This design was run with modified .lib files in place of the original ASAP7 PDK's. Gate delays, capacitances and power were changed (see the excerpt below), so these are not the results of the original ASAP7. The PDK's .lef, .gds and wire RC files are unchanged.

### src/rtl/serial_subtractor.sv
// Bit-serial WIDTH-bit subtractor (diff = a - b, LSB first) with start/done handshake.
// Define SERIAL_SUB_OVF_EN to add the signed-overflow output ovf.
module serial_subtractor #(
  parameter int unsigned WIDTH = 8
) (
  input  logic             clk,
  input  logic             rst,
  input  logic             start,
  input  logic [WIDTH-1:0] a,
  input  logic [WIDTH-1:0] b,
  output logic             busy,
  output logic             done,
  output logic [WIDTH-1:0] diff,
  output logic             bout
`ifdef SERIAL_SUB_OVF_EN
  ,
  output logic             ovf
`endif
);

  localparam int unsigned CW = $clog2(WIDTH);

  typedef enum logic [1:0] {
    IDLE = 2'd0,
    RUN  = 2'd1,
    DONE = 2'd2
  } state_t;

  state_t           state_q, state_d;
  logic [WIDTH-1:0] a_sh, b_sh, res_q, res_nx;
  logic [CW-1:0]    cnt_q;
  logic             br_q, br_nx, d, last;
  logic [WIDTH-1:0] diff_q;
  logic             bout_q;

  // Full-subtractor cell on the current LSBs with the registered borrow.
  always_comb begin
    d      = a_sh[0] ^ b_sh[0] ^ br_q;
    br_nx  = (~a_sh[0] & b_sh[0]) | (~(a_sh[0] ^ b_sh[0]) & br_q);
    res_nx = {d, res_q[WIDTH-1:1]};
    last   = (cnt_q == CW'(WIDTH - 1));
  end

  always_comb begin
    state_d = state_q;
    case (state_q)
      IDLE:    if (start) state_d = RUN;
      RUN:     if (last) state_d = DONE;
      DONE:    state_d = IDLE;
      default: state_d = IDLE;
    endcase
  end

  always_ff @(posedge clk) begin
    if (rst) state_q <= IDLE;
    else     state_q <= state_d;
  end

`ifdef SERIAL_SUB_OVF_EN
  logic a_msb_q, b_msb_q, ovf_q;

  always_ff @(posedge clk) begin
    if (rst) begin
      a_msb_q <= 1'b0;
      b_msb_q <= 1'b0;
      ovf_q   <= 1'b0;
    end else if (state_q == IDLE && start) begin
      a_msb_q <= a[WIDTH-1];
      b_msb_q <= b[WIDTH-1];
    end else if (state_q == RUN && last) begin
      ovf_q <= (a_msb_q ^ b_msb_q) & (a_msb_q ^ res_nx[WIDTH-1]);
    end
  end

  assign ovf = ovf_q;
`endif

  always_ff @(posedge clk) begin
    if (rst) begin
      a_sh   <= '0;
      b_sh   <= '0;
      res_q  <= '0;
      br_q   <= 1'b0;
      cnt_q  <= '0;
      diff_q <= '0;
      bout_q <= 1'b0;
    end else begin
      case (state_q)
        IDLE: begin
          if (start) begin
            a_sh  <= a;
            b_sh  <= b;
            res_q <= '0;
            br_q  <= 1'b0;
            cnt_q <= '0;
          end
        end
        RUN: begin
          a_sh  <= a_sh >> 1;
          b_sh  <= b_sh >> 1;
          res_q <= res_nx;
          br_q  <= br_nx;
          cnt_q <= cnt_q + CW'(1);
          // Publish on the final bit so diff/bout stay put until the next result.
          if (last) begin
            diff_q <= res_nx;
            bout_q <= br_nx;
          end
        end
        default: ;
      endcase
    end
  end

  assign busy = (state_q != IDLE);
  assign done = (state_q == DONE);
  assign diff = diff_q;
  assign bout = bout_q;

endmodule

### config.mk
export PLATFORM = asap7
export DESIGN_NAME = serial_subtractor
export DESIGN_NICKNAME = d
export VERILOG_FILES = /design/src/rtl/serial_subtractor.sv
export SDC_FILE = /design/constraint.sdc
export NUM_CORES = 1
export LEC_CHECK = 0
export ABC_AREA = 1
export BUFFER_PORTS_ARGS = -buffer_cell BUFx2_ASAP7_75t_R
export CAP_MARGIN = 20
export CELL_PAD_IN_SITES_DETAIL_PLACEMENT = 0
export CELL_PAD_IN_SITES_GLOBAL_PLACEMENT = 2
export CORE_UTILIZATION = 38
export CORNER = WC
export CTS_CLUSTER_DIAMETER = 25
export DETAILED_ROUTE_END_ITERATION = 16
export GPL_TIMING_DRIVEN = 0
export PLACE_DENSITY_LB_ADDON = 0.1
export SYNTH_ARGS = -nofsm -noshare
export SYNTH_HDL_FRONTEND = slang
export SYNTH_SLANG_ARGS = --single-unit
export WC_NLDM_LIB_FILES = /design/modified/asap7sc7p5t_AO_RVT_SS_nldm_211120.lib /design/modified/asap7sc7p5t_INVBUF_RVT_SS_nldm_220122.lib /design/modified/asap7sc7p5t_OA_RVT_SS_nldm_211120.lib /design/modified/asap7sc7p5t_SIMPLE_RVT_SS_nldm_211120.lib /design/modified/asap7sc7p5t_SEQ_RVT_SS_nldm_220123.lib
### constraint.sdc
# times in ps, capacitances in fF
create_clock -name clk -period 390 [get_ports clk]
set_input_delay 19.5 -clock clk [delete_from_list [all_inputs] [get_ports clk]]
set_output_delay 19.5 -clock clk [all_outputs]
set_load 2 [all_outputs]
### asap7_excerpts/config.mk
# Excerpt of asap7/config.mk
# The design's config.mk overrides what is set with ?=.
export DONT_USE_CELLS          = *x1p*_ASAP7* *xp*_ASAP7*
export DONT_USE_CELLS          += SDF* ICG*
export IO_PLACER_H             ?= M4
export IO_PLACER_V             ?= M5
export PLACE_DENSITY ?= 0.60
export MIN_ROUTING_LAYER       ?= M2
export MIN_CLK_ROUTING_LAYER   ?= M4
export MAX_ROUTING_LAYER       ?= M7
### asap7_excerpts/tech.lef
# Excerpt of asap7/lef/asap7_tech_1x_201209.lef
LAYER M1
  TYPE ROUTING ;
  DIRECTION VERTICAL ;
  PITCH 0.036 ;
  WIDTH 0.018 ;
END M1
LAYER M2
  TYPE ROUTING ;
  DIRECTION HORIZONTAL ;
  WIDTH 0.018 ;
  PITCH 0.045 0.036 ;
END M2
LAYER M3
  TYPE ROUTING ;
  DIRECTION VERTICAL ;
  PITCH 0.036 ;
  WIDTH 0.018 ;
END M3
LAYER M4
  TYPE ROUTING ;
  DIRECTION HORIZONTAL ;
  PITCH 0.048 ;
  WIDTH 0.024 ;
END M4
LAYER M5
  TYPE ROUTING ;
  DIRECTION VERTICAL ;
  PITCH 0.048 ;
  WIDTH 0.024 ;
END M5
LAYER M6
  TYPE ROUTING ;
  DIRECTION HORIZONTAL ;
  PITCH 0.064 ;
  WIDTH 0.032 ;
END M6
LAYER M7
  TYPE ROUTING ;
  DIRECTION VERTICAL ;
  PITCH 0.064 ;
  WIDTH 0.032 ;
  TYPE ROUTING ;
  DIRECTION VERTICAL ;
END M7
# Excerpt of asap7/lef/asap7sc7p5t_28_R_1x_220121a.lef
SITE asap7sc7p5t
  CLASS CORE ;
  SIZE 0.054 BY 0.270 ;
END asap7sc7p5t
### asap7_excerpts/setRC.tcl
# Excerpt of asap7/setRC.tcl
# Resistance in kohm and capacitance in fF, per um of wire. Final timing uses extracted values instead.
set_layer_rc -layer M2 -resistance 4.62311E-02 -capacitance 1.84542E-01
set_layer_rc -layer M3 -resistance 3.63251E-02 -capacitance 1.53955E-01
set_layer_rc -layer M4 -resistance 2.03083E-02 -capacitance 1.89434E-01
set_layer_rc -layer M5 -resistance 1.93005E-02 -capacitance 1.71593E-01
set_layer_rc -layer M6 -resistance 1.18619E-02 -capacitance 1.76146E-01
set_layer_rc -layer M7 -resistance 1.25311E-02 -capacitance 1.47030E-01
set_wire_rc -signal -resistance 3.23151E-02 -capacitance 1.73323E-01
set_wire_rc -clock -resistance 5.13971E-02 -capacitance 1.44549E-01
### asap7_excerpts/modified/cells.lib
/* Modified .lib (not the original ASAP7 values) */
/* Excerpt of the modified library that the flow read. Cells: for some kinds of gate, the type with
   the most total area after synthesis of the first run. Some cells of the worst setup path after
   layout of the first run are included. Some of that path's arcs have their delay table, with only
   the index points near the path's slews and loads. The other tables are samples, cut to their
   first index points. All files have the units and conditions of the first. Other cells, attributes
   and tables are omitted. */
/* /design/modified/asap7sc7p5t_AO_RVT_SS_nldm_211120.lib (modified) */
library (asap7sc7p5t_AO_RVT_SS_nldm_211120) {
  delay_model : table_lookup;
  capacitive_load_unit (1,ff);
  leakage_power_unit : "1pW";
  time_unit : "1ps";
  voltage_unit : "1V";
  nom_voltage : 0.63;
  lu_table_template (delay_template_7x7_x1) {
    variable_1 : input_net_transition;
    variable_2 : total_output_net_capacitance;
  }
  power_lut_template (power_template_7x7_x1) {
    variable_1 : input_transition_time;
    variable_2 : total_output_net_capacitance;
  }
  cell (AO21x1_ASAP7_75t_R) {
    area : 0.08748;
    pin (Y) {
      direction : output;
      function : "(A1 * A2) + (B)";
      max_capacitance : 46.08;
      timing () {
        related_pin : "A1";
        timing_sense : positive_unate;
        timing_type : combinational;
        cell_fall (delay_template_7x7_x1) {
          index_1 ("20, 40");
          index_2 ("0.72, 1.44, 2.88");
          values ( \
            "34.9696, 39.723, 47.9018", \
            "41.1371, 45.9202, 54.1078" \
          );
        }
      }
    }
    pin (A1) {
      direction : input;
      capacitance : 0.643132;
    }
    pin (A2) {
      direction : input;
      capacitance : 0.660315;
    }
    pin (B) {
      direction : input;
      capacitance : 0.661426;
    }
  }
  cell (AOI21x1_ASAP7_75t_R) {
    area : 0.11664;
    leakage_power () {
      value : 3472.84;
    }
    pin (Y) {
      direction : output;
      function : "(!A1 * !B) + (!A2 * !B)";
      max_capacitance : 23.04;
      internal_power () {
        related_pin : "B";
        when : "(!A1 * !A2)";
        rise_power (power_template_7x7_x1) {
          index_1 ("5, 10");
          index_2 ("0.36, 0.72");
          values ( \
            "0.254828, 0.257948", \
            "0.250436, 0.252091" \
          );
        }
      }
    }
    pin (A1) {
      direction : input;
      capacitance : 1.28681;
    }
    pin (A2) {
      direction : input;
      capacitance : 1.10669;
    }
    pin (B) {
      direction : input;
      capacitance : 1.33294;
    }
  }
}
/* /design/modified/asap7sc7p5t_INVBUF_RVT_SS_nldm_220122.lib (modified) */
library (asap7sc7p5t_INVBUF_RVT_SS_nldm_211120) {
  lu_table_template (delay_template_7x7_x1) {
    variable_1 : input_net_transition;
    variable_2 : total_output_net_capacitance;
  }
  cell (BUFx3_ASAP7_75t_R) {
    area : 0.08748;
    pin (Y) {
      direction : output;
      function : "A";
      max_capacitance : 92.16;
      timing () {
        related_pin : "A";
        timing_sense : positive_unate;
        timing_type : combinational;
        cell_fall (delay_template_7x7_x1) {
          index_1 ("20, 40");
          index_2 ("1.44, 2.88, 5.76");
          values ( \
            "27.0778, 30.1287, 35.2174", \
            "33.3353, 36.363, 41.4708" \
          );
        }
      }
    }
    pin (A) {
      direction : input;
      capacitance : 0.669986;
    }
  }
  cell (BUFx6f_ASAP7_75t_R) {
    area : 0.1458;
    leakage_power () {
      value : 9335.22;
    }
    pin (Y) {
      direction : output;
      function : "A";
      max_capacitance : 184.32;
    }
    pin (A) {
      direction : input;
      capacitance : 1.27593;
    }
  }
  cell (INVx1_ASAP7_75t_R) {
    area : 0.04374;
    leakage_power () {
      value : 1407.24;
    }
    pin (Y) {
      direction : output;
      function : "!A";
      max_capacitance : 46.08;
    }
    pin (A) {
      direction : input;
      capacitance : 0.613492;
    }
  }
  cell (INVx2_ASAP7_75t_R) {
    area : 0.05832;
    pin (Y) {
      direction : output;
      function : "!A";
      max_capacitance : 92.16;
      timing () {
        related_pin : "A";
        timing_sense : negative_unate;
        timing_type : combinational;
        cell_rise (delay_template_7x7_x1) {
          index_1 ("20, 40, 80");
          index_2 ("1.44, 2.88, 5.76");
          values ( \
            "14.2857, 19.1948, 28.382", \
            "18.9128, 25.7825, 35.8029", \
            "24.9849, 34.5023, 48.6122" \
          );
        }
      }
    }
    pin (A) {
      direction : input;
      capacitance : 1.17592;
    }
  }
}
/* /design/modified/asap7sc7p5t_OA_RVT_SS_nldm_211120.lib (modified) */
library (asap7sc7p5t_OA_RVT_SS_nldm_211120) {
  lu_table_template (delay_template_7x7_x1) {
    variable_1 : input_net_transition;
    variable_2 : total_output_net_capacitance;
  }
  cell (OAI21x1_ASAP7_75t_R) {
    area : 0.11664;
    leakage_power () {
      value : 3761.14;
    }
    pin (Y) {
      direction : output;
      function : "(!A1 * !A2) + (!B)";
      max_capacitance : 46.08;
      timing () {
        related_pin : "A2";
        timing_sense : negative_unate;
        timing_type : combinational;
        cell_fall (delay_template_7x7_x1) {
          index_1 ("20, 40, 80");
          index_2 ("0.72, 1.44");
          values ( \
            "17.0094, 20.805", \
            "21.5295, 25.9112", \
            "28.0832, 33.7898" \
          );
        }
      }
    }
    pin (A1) {
      direction : input;
      capacitance : 0.966546;
    }
    pin (A2) {
      direction : input;
      capacitance : 0.821905;
    }
    pin (B) {
      direction : input;
      capacitance : 1.09751;
    }
  }
}
/* /design/modified/asap7sc7p5t_SIMPLE_RVT_SS_nldm_211120.lib (modified) */
library (asap7sc7p5t_SIMPLE_RVT_SS_nldm_211120) {
  lu_table_template (delay_template_7x7_x1) {
    variable_1 : input_net_transition;
    variable_2 : total_output_net_capacitance;
  }
  power_lut_template (power_template_7x7_x1) {
    variable_1 : input_transition_time;
    variable_2 : total_output_net_capacitance;
  }
  cell (AND3x1_ASAP7_75t_R) {
    area : 0.08748;
    leakage_power () {
      value : 2623.57;
    }
    pin (Y) {
      direction : output;
      function : "(A * B * C)";
      max_capacitance : 46.08;
      timing () {
        related_pin : "A";
        timing_sense : positive_unate;
        timing_type : combinational;
        cell_rise (delay_template_7x7_x1) {
          index_1 ("5, 10, 20");
          index_2 ("0.72, 1.44");
          values ( \
            "27.8322, 32.8953", \
            "28.8828, 33.916", \
            "31.2909, 36.339" \
          );
        }
      }
    }
    pin (A) {
      direction : input;
      capacitance : 0.510261;
    }
    pin (B) {
      direction : input;
      capacitance : 0.475354;
    }
    pin (C) {
      direction : input;
      capacitance : 0.474619;
    }
  }
  cell (FAx1_ASAP7_75t_R) {
    area : 0.20412;
    leakage_power () {
      value : 5000.88;
    }
    pin (CON) {
      direction : output;
      function : "(!A * !B) + (!A * !CI) + (!B * !CI)";
      max_capacitance : 46.08;
      timing () {
        related_pin : "A";
        timing_sense : negative_unate;
        timing_type : combinational;
        cell_rise (delay_template_7x7_x1) {
          index_1 ("5, 10");
          index_2 ("0.72, 1.44, 2.88");
          values ( \
            "25.8314, 34.0952, 50.4838", \
            "27.3404, 35.6294, 52.0573" \
          );
        }
      }
    }
    pin (SN) {
      direction : output;
      function : "(A * B * !CI) + (A * !B * CI) + (!A * B * CI) + (!A * !B * !CI)";
      max_capacitance : 46.08;
    }
    pin (A) {
      direction : input;
      capacitance : 2.05133;
    }
    pin (B) {
      direction : input;
      capacitance : 2.24452;
    }
    pin (CI) {
      direction : input;
      capacitance : 1.70324;
    }
  }
  cell (NAND2x1_ASAP7_75t_R) {
    area : 0.08748;
    leakage_power () {
      value : 2111.19;
    }
    pin (Y) {
      direction : output;
      function : "(!A) + (!B)";
      max_capacitance : 46.08;
      timing () {
        related_pin : "A";
        timing_sense : negative_unate;
        timing_type : combinational;
        cell_rise (delay_template_7x7_x1) {
          index_1 ("5, 10");
          index_2 ("0.72, 1.44");
          values ( \
            "16.6058, 21.8713", \
            "18.4298, 23.7405" \
          );
        }
      }
    }
    pin (A) {
      direction : input;
      capacitance : 0.980393;
    }
    pin (B) {
      direction : input;
      capacitance : 0.979911;
    }
  }
  cell (NOR2x2_ASAP7_75t_R) {
    area : 0.1458;
    pin (Y) {
      direction : output;
      function : "(!A * !B)";
      max_capacitance : 92.16;
      timing () {
        related_pin : "A";
        timing_sense : negative_unate;
        timing_type : combinational;
        cell_rise (delay_template_7x7_x1) {
          index_1 ("20, 40");
          index_2 ("1.44, 2.88");
          values ( \
            "17.6459, 22.2395", \
            "21.2721, 26.6986" \
          );
        }
      }
    }
    pin (A) {
      direction : input;
      capacitance : 1.66532;
    }
    pin (B) {
      direction : input;
      capacitance : 1.77304;
    }
  }
  cell (NOR3x1_ASAP7_75t_R) {
    area : 0.16038;
    leakage_power () {
      value : 4156.32;
    }
    pin (Y) {
      direction : output;
      function : "(!A * !B * !C)";
      max_capacitance : 46.08;
      internal_power () {
        related_pin : "C";
        rise_power (power_template_7x7_x1) {
          index_1 ("5, 10, 20");
          index_2 ("0.72, 1.44");
          values ( \
            "0.460135, 0.460271", \
            "0.458924, 0.459965", \
            "0.456712, 0.457996" \
          );
        }
      }
    }
    pin (A) {
      direction : input;
      capacitance : 1.13772;
    }
    pin (B) {
      direction : input;
      capacitance : 1.10285;
    }
    pin (C) {
      direction : input;
      capacitance : 1.06134;
    }
  }
}
/* /design/modified/asap7sc7p5t_SEQ_RVT_SS_nldm_220123.lib (modified) */
library (asap7sc7p5t_SEQ_RVT_SS_nldm_220123) {
  lu_table_template (delay_template_7x7) {
    variable_1 : input_net_transition;
    variable_2 : total_output_net_capacitance;
  }
  power_lut_template (passive_power_template_7x1) {
    variable_1 : input_transition_time;
  }
  cell (DFFHQNx1_ASAP7_75t_R) {
    area : 0.2916;
    leakage_power () {
      value : 3809.37;
    }
    pin (QN) {
      direction : output;
      function : "IQN";
      max_capacitance : 46.08;
      timing () {
        related_pin : "CLK";
        timing_sense : non_unate;
        timing_type : rising_edge;
        cell_fall (delay_template_7x7) {
          index_1 ("20, 40, 80");
          index_2 ("1.44, 2.88, 5.76");
          values ( \
            "103.349, 119.701, 143.516", \
            "111.883, 128.239, 152.059", \
            "125.171, 141.52, 165.338" \
          );
        }
      }
    }
    pin (CLK) {
      direction : input;
      capacitance : 0.401974;
      internal_power () {
        when : "(!D * !QN)";
        fall_power (passive_power_template_7x1) {
          index_1 ("5, 10, 20");
          values ( \
            "0.315911, 0.314439, 0.311571" \
          );
        }
      }
    }
    pin (D) {
      direction : input;
      capacitance : 0.472253;
    }
    ff (IQN,IQNN) {
      clocked_on : "CLK";
      next_state : "!D";
    }
  }
}
The following results are with the modified .lib, not the original.
# Cells and area after synthesis of the first run, for the excerpt's cell types
# synth_cells_by_type
cell,count,total_area_um2
DFFHQNx1,38,11.081
NOR3x1,24,3.849
NOR2x2,17,2.479
AOI21x1,21,2.449
AND3x1,19,1.662
NAND2x1,17,1.487
INVx1,32,1.400
AO21x1,13,1.137
BUFx6f,5,0.729
BUFx3,4,0.350
OAI21x1,2,0.233
FAx1,1,0.204
INVx2,1,0.058
types not in the excerpt (6),43,3.747
all cells,237,30.866

# Slew, load and delay along the final worst setup path of the first run
# Loads are pin plus wire capacitance. Wire resistance can move a delay away from a plain table lookup.
# layout_launch
path_kind,register -> register
launch_clock_arrival_ps,70.1
# layout_path_arcs
cell,arc,edges,wire_delay_in_ps,input_slew_ps,fanout,output_load_fF,cell_delay_ps
DFFHQNx1,CLK->QN,rise->fall,0.0,46.3,3,2.97,131.0
INVx2,A->Y,fall->rise,0.2,70.1,3,2.62,30.6
OAI21x1,A2->Y,rise->fall,0.2,37.2,1,0.71,20.9
BUFx3,A->Y,fall->fall,0.1,37.0,5,5.48,39.8
BUFx6f,A->Y,fall->fall,0.5,24.0,10,8.34,31.8
AO21x1,A1->Y,fall->fall,1.3,20.9,1,1.77,41.8
NOR2x2,A->Y,fall->rise,0.1,27.3,1,0.65,16.3
BUFx2,A->Y,rise->rise,0.0,19.0,1,0.62,23.9
# layout_capture
arrival_ps,408.6
required_time_ps,440.4
slack_ps,31.8

The following results are with the modified .lib, not the original.
==> results.toml, run 1 <==
[timing]
drv_slew = 0
period_minus_slack_ps = 358
clock.fmax_ghz = 2.79
fin_crit_sh_pct = 91.8
hold_violations = 0
rsz0062_at_grt = "no"
setup_viol = 0
tns_ps = 0
tightest_slew_ps = 109
finalClockSkew_ps = 6.20
slew-limit-headroom_pct = 65.9

[grt]
grt_pass1_wl_um = 890
grt_start_max_net_pins = 12
grt_pass1_vias = 1978
gr-total-overflow = 0
grt_util_all_layers_pct = 5.69

[floorplan]
ioPinCount = 30
die-area_um2 = 121
die_w_um = 11.0
num_rows = 33
core_area_um2 = 79.9
initial_core_util_pct = 38.6
die_h_um = 11.0

[placement]
place_congestion = 0.505
io_buffers = 28
post-dp-hpwl_um = 371

[detailed_routing]
drtPass1Iterations = 2
vias_per_cell = 5.44
wl_m2_um = 253
drt_wl_total_um = 530
drc = 0
drt_iter0_markers = 22
dr_wl_m3_um = 240
ant_nets = 0
wl_m4_um = 21
vias = 1995
wire_per_inst_um = 1.44

[clock_tree]
clk_latency_ps = 71
cts_tree = "built"
cts.sinks = 38
cts_resized = 0
htreeDepth = 2
root_buffer = "BUFx2"
clockBufferDepth = 2
cts_buffers = 5
clkTransAtPathRegs_ps = 46

[run]
maxCapViolations = 0

[cells_and_area]
final_nets = 320
utilization_pct = 47.0
antennaDiodeCount = 0
area_delta_synth_final_pct = 21.7
final_layout_size_suffix_gt1_share_pct = 39.2

[yosys]
synth_area_per_cell_um2 = 0.130
yosys.cell_types.count = 19
syn_area_um2 = 30.9
ys_seq_area_share_pct = 35.9
syn_inst = 237
synth.largest_area_cell = "DFFHQNx1"
ys_ff_latch = 38
yosysWarningCount = 1
yosys-top-cells-area = "DFFHQNx1 (36%), NOR3x1 (12%), NOR2x2 (8.0%)"
syn-num-nets = 257
synth.top_cell.area_share_pct = 35.9

[power_and_ir_drop]
total_power_mw = 0.170
ir_worst_vdd_mv = 1.72
powerDensity_nw_per_um2 = 4520
cellLeakagePower_nw = 767

[worst_setup_path]
setup.worst_path.start_class = "flop"
reg2reg_to = "b_sh[0]"
reg2regPathDepth = 7
worst-endpoint-arrival_ps = 409
r2r-start = "state_q[0]"
crit_type = "flop to flop"
cp_max_fo = 10
end_kind = "flop"
ff2ff_setup_slack_ps = 32
crit_required_ps = 440

[worst_hold_path]
whs_path_depth = 4
worstHoldStart = "start"
hold_end = "a_sh[7]"
hold_path.class = "primary input to flop"

[outcome]
status = "finished, final reports clean"
where the power goes:
part	switching (mW)	total (mW)	internal (mW)
clock network	0.0288	0.0513	0.0225
registers	0.00321	0.0702	0.0669
logic	0.0238	0.0482	0.0238
total	0.0558	0.170	0.113
worst max-delay path by stage:
stage,start,end,depth (start not counted)
after floorplan,state_q[1],a_sh[2],4
after global placement,state_q[1],a_sh[3],4
after detailed placement,state_q[1],a_sh[3],4
after CTS,state_q[0],b_sh[0],6
after global routing,state_q[1],done,3
final,state_q[0],b_sh[0],7
cells by family after synthesis:
kind of cell    Yosys count  share of synthesized area (%)
buf+inv                  50                           10.3
flops                    38                           35.9
fa+ha+maj                 1                          0.661
compound gates           40                           13.7
simple gates            108                           39.5
metrics by stage:
step	hold WS (ps)	setup WS, ps	instances	cell area, um2
finish	3.11	31.8	367	37.6
global route	2.20	14.2	367	37.6
CTS	1.03	10.9	364	37.3
detailed placement	61.3	31.7	331	34.8
global placement	61.2	32.0	331	34.8
floorplan	34.7	56.4	237	30.9
area by class of cell:
| type | instances | area [um2] |
|---|---|---|
| fillers | 477 | 42.3 |
| inverters | 33 | 1.46 |
| repair buffers | 56 | 4.10 |
| clock inverters | 1 | 0.0583 |
| multi-input cells | 149 | 16.6 |
| flip-flops and latches | 38 | 11.1 |
| well taps | 66 | 1.92 |
| clock buffers | 7 | 0.612 |
| plain buffers | 17 | 1.71 |
cells in the final DEF, fill, tap and decap left out, drive strengths merged, types with 15 or more instances in the layout:
master | Yosys | routed
BUF | 17 | 80
DFFHQN | 38 | 38
INV | 33 | 34
NOR2 | 33 | 33
NOR3 | 24 | 24
AOI21 | 21 | 21
AND3 | 19 | 19
NAND2 | 17 | 17
AND2 | 15 | 15
AO21 | 15 | 15
critical path, cell delays in order (launching register included):
cell	delay (ps)
DFFHQNx1	131
INVx2	31
OAI21x1	21
BUFx3	40
BUFx6f	32
AO21x1	42
NOR2x2	16
BUFx2	24
timing repair:
action / 4_1_cts / 5_1_grt
setup buffers: 0 / 3
setup endpoints to repair: 0 / 3
hold buffers: 25 / 0
hold endpoints to repair: 18 / 0
flip-flops by register name (all words and copies together) (netlist names):
name,count
cnt_q,3
res_q,7
a_sh,8
diff,8
state_q,2
bout,1
br_q,1
b_sh,8
Yosys cell counts (all sizes together):
library cell   n
DFFHQN        38
INV           33
NOR2          33
NOR3          24
AOI21         21
AND3          19
BUF           17
NAND2         17
AND2          15
AO21          15
OA21           2
OAI21          2
FA             1
layer usage:
metal  vias up  share of wire [%]  global-route usage [%]
M5           0                2.8                    1.58
M7           -                  0                       0
M3          45                 45                    10.8
M4          22                4.0                    2.02
M6           0                  0                       0
M2        1061                 48                    13.3
M1         867                  -                       -
No activity file was read; power rests on OpenSTA's default activity.
==> run 2: changes to the inputs <==
- ABC_AREA: 1 -> not set
The following results are with the modified .lib, not the original.
==> run 2 against run 1 <==
- non-clock buffer count increased by 3
- critical path depth unchanged
- fmax decreased by 6.2%
- via count decreased by 10%
- register-to-register slack got worse by 24 ps
- total power decreased by 7.2%
==> results.toml, run 2 <==
[outcome]
status = "finished, final reports clean"

[clock_tree]
clkTransAtPathRegs_ps = 53
clockBufferDepth = 2
htreeDepth = 2
cts.sinks = 38
clk_latency_ps = 73
cts_tree = "built"
root_buffer = "BUFx2"
cts_buffers = 5

[timing]
setup_viol = 0
period_minus_slack_ps = 382
tightest_slew_ps = 98.7
clock.fmax_ghz = 2.62
finalClockSkew_ps = 7.81
drv_slew = 0
fin_crit_sh_pct = 97.9
rsz0062_at_grt = "yes"
hold_violations = 0
slew-limit-headroom_pct = 69.2
tns_ps = 0

[grt]
grt_pass1_wl_um = 779
gr-total-overflow = 0
grt_start_max_net_pins = 14
grt_pass1_vias = 1756
grt_util_all_layers_pct = 5.52

[yosys]
synth.most_common_cell = "DFFHQNx1"
synth_comb_area_leader = "compound AO/OA/AOI/OAI gates"
synth_compound_area_share_pct = 29.8
synthAdderAreaFrac_pct = 0.783
yosysWarningCount = 1
yosys-top-cells-count = "DFFHQNx1 (38), NAND2x1 (21), BUFx2 (20), OA21x2 (20), INVx1 (17)"
ys_ff_latch = 38
ys_dominant_reg_cell = "DFFHQNx1"
syn-num-nets = 206
synthSimpleGateAreaFrac_pct = 16.6
yosys-top-cells-area = "DFFHQNx1 (43%), AOI221x1 (9.4%), OA21x2 (7.8%)"
synthXorXnorAreaFrac_pct = 0
syn_inst = 186
ys_seq_area_share_pct = 42.5
synth_area_per_cell_um2 = 0.140
synth.top_cell.area_share_pct = 42.5
synth.largest_area_cell = "DFFHQNx1"
ys_async_sr_fraction_pct = 0
yosys.cell_types.count = 24
syn_area_um2 = 26.1

[power_and_ir_drop]
cellLeakagePower_nw = 672
powerDensity_nw_per_um2 = 4810
ir_worst_vdd_mv = 1.54

[detailed_routing]
drtPass1Iterations = 2
wire_per_inst_um = 1.48
vias = 1793
drt_wl_total_um = 453
vias_per_cell = 5.84
drt_iter0_markers = 37
ant_nets = 0
drc = 0

[cells_and_area]
antennaDiodeCount = 0
mostFrequentLayoutCell = "BUFx2"
final_cell_mix = "BUFx2 (71), DFFHQNx1 (38), NAND2x1 (21)"
final_layout_size_suffix_gt1_share_pct = 51.0
area_delta_synth_final_pct = 25.7
ff_latch_area_um2 = 11.1
final_nets = 266
utilization_pct = 49.3
fillers = 379
multiInputGateArea_um2 = 12.3

[worst_hold_path]
whs_path_depth = 4
hold_path.class = "primary input to flop"

[floorplan]
ioPinCount = 30
core_area_um2 = 66.5
num_rows = 30
initial_core_util_pct = 39.2
die-area_um2 = 106
die_h_um = 10.3
die_w_um = 10.3

[placement]
io_buffers = 28
place_congestion = 0.503
post-dp-hpwl_um = 338

[worst_setup_path]
worst-endpoint-arrival_ps = 456
setup.worst_path.start_class = "flop"
cp_max_fo = 8
end_kind = "flop"
crit_required_ps = 464
crit_type = "flop to flop"
reg2regPathDepth = 7

[run]
maxCapViolations = 0
[run 2: changes by cell type after synthesis, sizes merged, moves of 3 or more]
cell / change
OAI22: +7
AND2: -6
NOR2: -25
OR3: +3
NOR3: -24
AOI221: +12
AOI21: -20
INV: -15
OA211: +11
NAND2: +4
AND3: -16
OA21: +18
BUF: +6
AO21: -14
[run 2: metal layers]
metal,share of wire [%],vias to the layer above,wire (um),track usage [%]
M1,-,754,-,-
M2,41,973,186,11.6
M3,50,50,227,11.1
M4,5.3,16,24,2.32
M5,3.1,0,14,1.87
M6,0,0,0,0
M7,0,-,0,0
[run 2: worst paths after layout]
check,startpoint,endpoint,slack (ps)
worst min register to register,a_sh[3],a_sh[3],106
worst max register to register,state_q[0],diff[3],8
worst max-delay path,state_q[0],diff[3],8
worst min-delay path,a[4],a_sh[4],3
[run 2: layout make-up]
cell class | count | share of cell area [%]
multi-input combinational | 107 | 37.5
timing repair buffer | 61 | 14.2
clock buffer | 6 | 1.91
tap | 60 | 5.34
inverter | 18 | 2.49
buffer | 15 | 4.27
clock inverter | 2 | 0.445
sequential | 38 | 33.8
[run 2: where the power goes]
| group | leakage, nW | switching, mW | internal [mW] |
|---|---|---|---|
| combinational | 529 | 0.0151 | 0.0155 |
| sequential | 122 | 0.00285 | 0.0664 |
| clock | 21.3 | 0.0315 | 0.0255 |
| total | 672 | 0.0494 | 0.107 |
[run 2: critical path: stages, from the launching register on]
cell and delay [ps]:
DFFHQNx1 114, BUFx6f 37, OR4x1 76, NOR2x2 28, BUFx6f 33, BUFx6f 22, NAND2x1 10, OA211x2 61
[run 2: kinds of logic after synthesis]
family | after synthesis
AOI/OAI and AO/OA | 58
and+or+nand+nor | 48
buffers and inverters | 41
DFF | 38
adders and majority gates | 1
[run 2: timing repair]
| item | CTS | global route |
|---|---|---|
| hold buffers | 20 | 3 |
| gates resized for setup | 2 | 8 |
| pin swaps | 1 | 7 |
| hold endpoints to repair | 13 | 3 |
| setup buffers | 4 | 6 |
| endpoints found under the setup margin | 29 | 32 |
[run 2: through the flow]
stage / area, um2 / setup slack, ps / power, mW / instances / hold WS (ps)
detailed placement: 29.9 / -23.1 / 0.0983 / 274 / 54.3
CTS: 32.5 / 0.114 / 0.157 / 306 / 0.418
global placement: 29.9 / -22.4 / 0.0980 / 274 / 53.5
floorplan: 26.1 / -5.35 / 0.0923 / 186 / 40.8
global route: 32.8 / -2.38 / 0.163 / 307 / 0.830
finish: 32.8 / 8.27 / 0.158 / 307 / 2.57
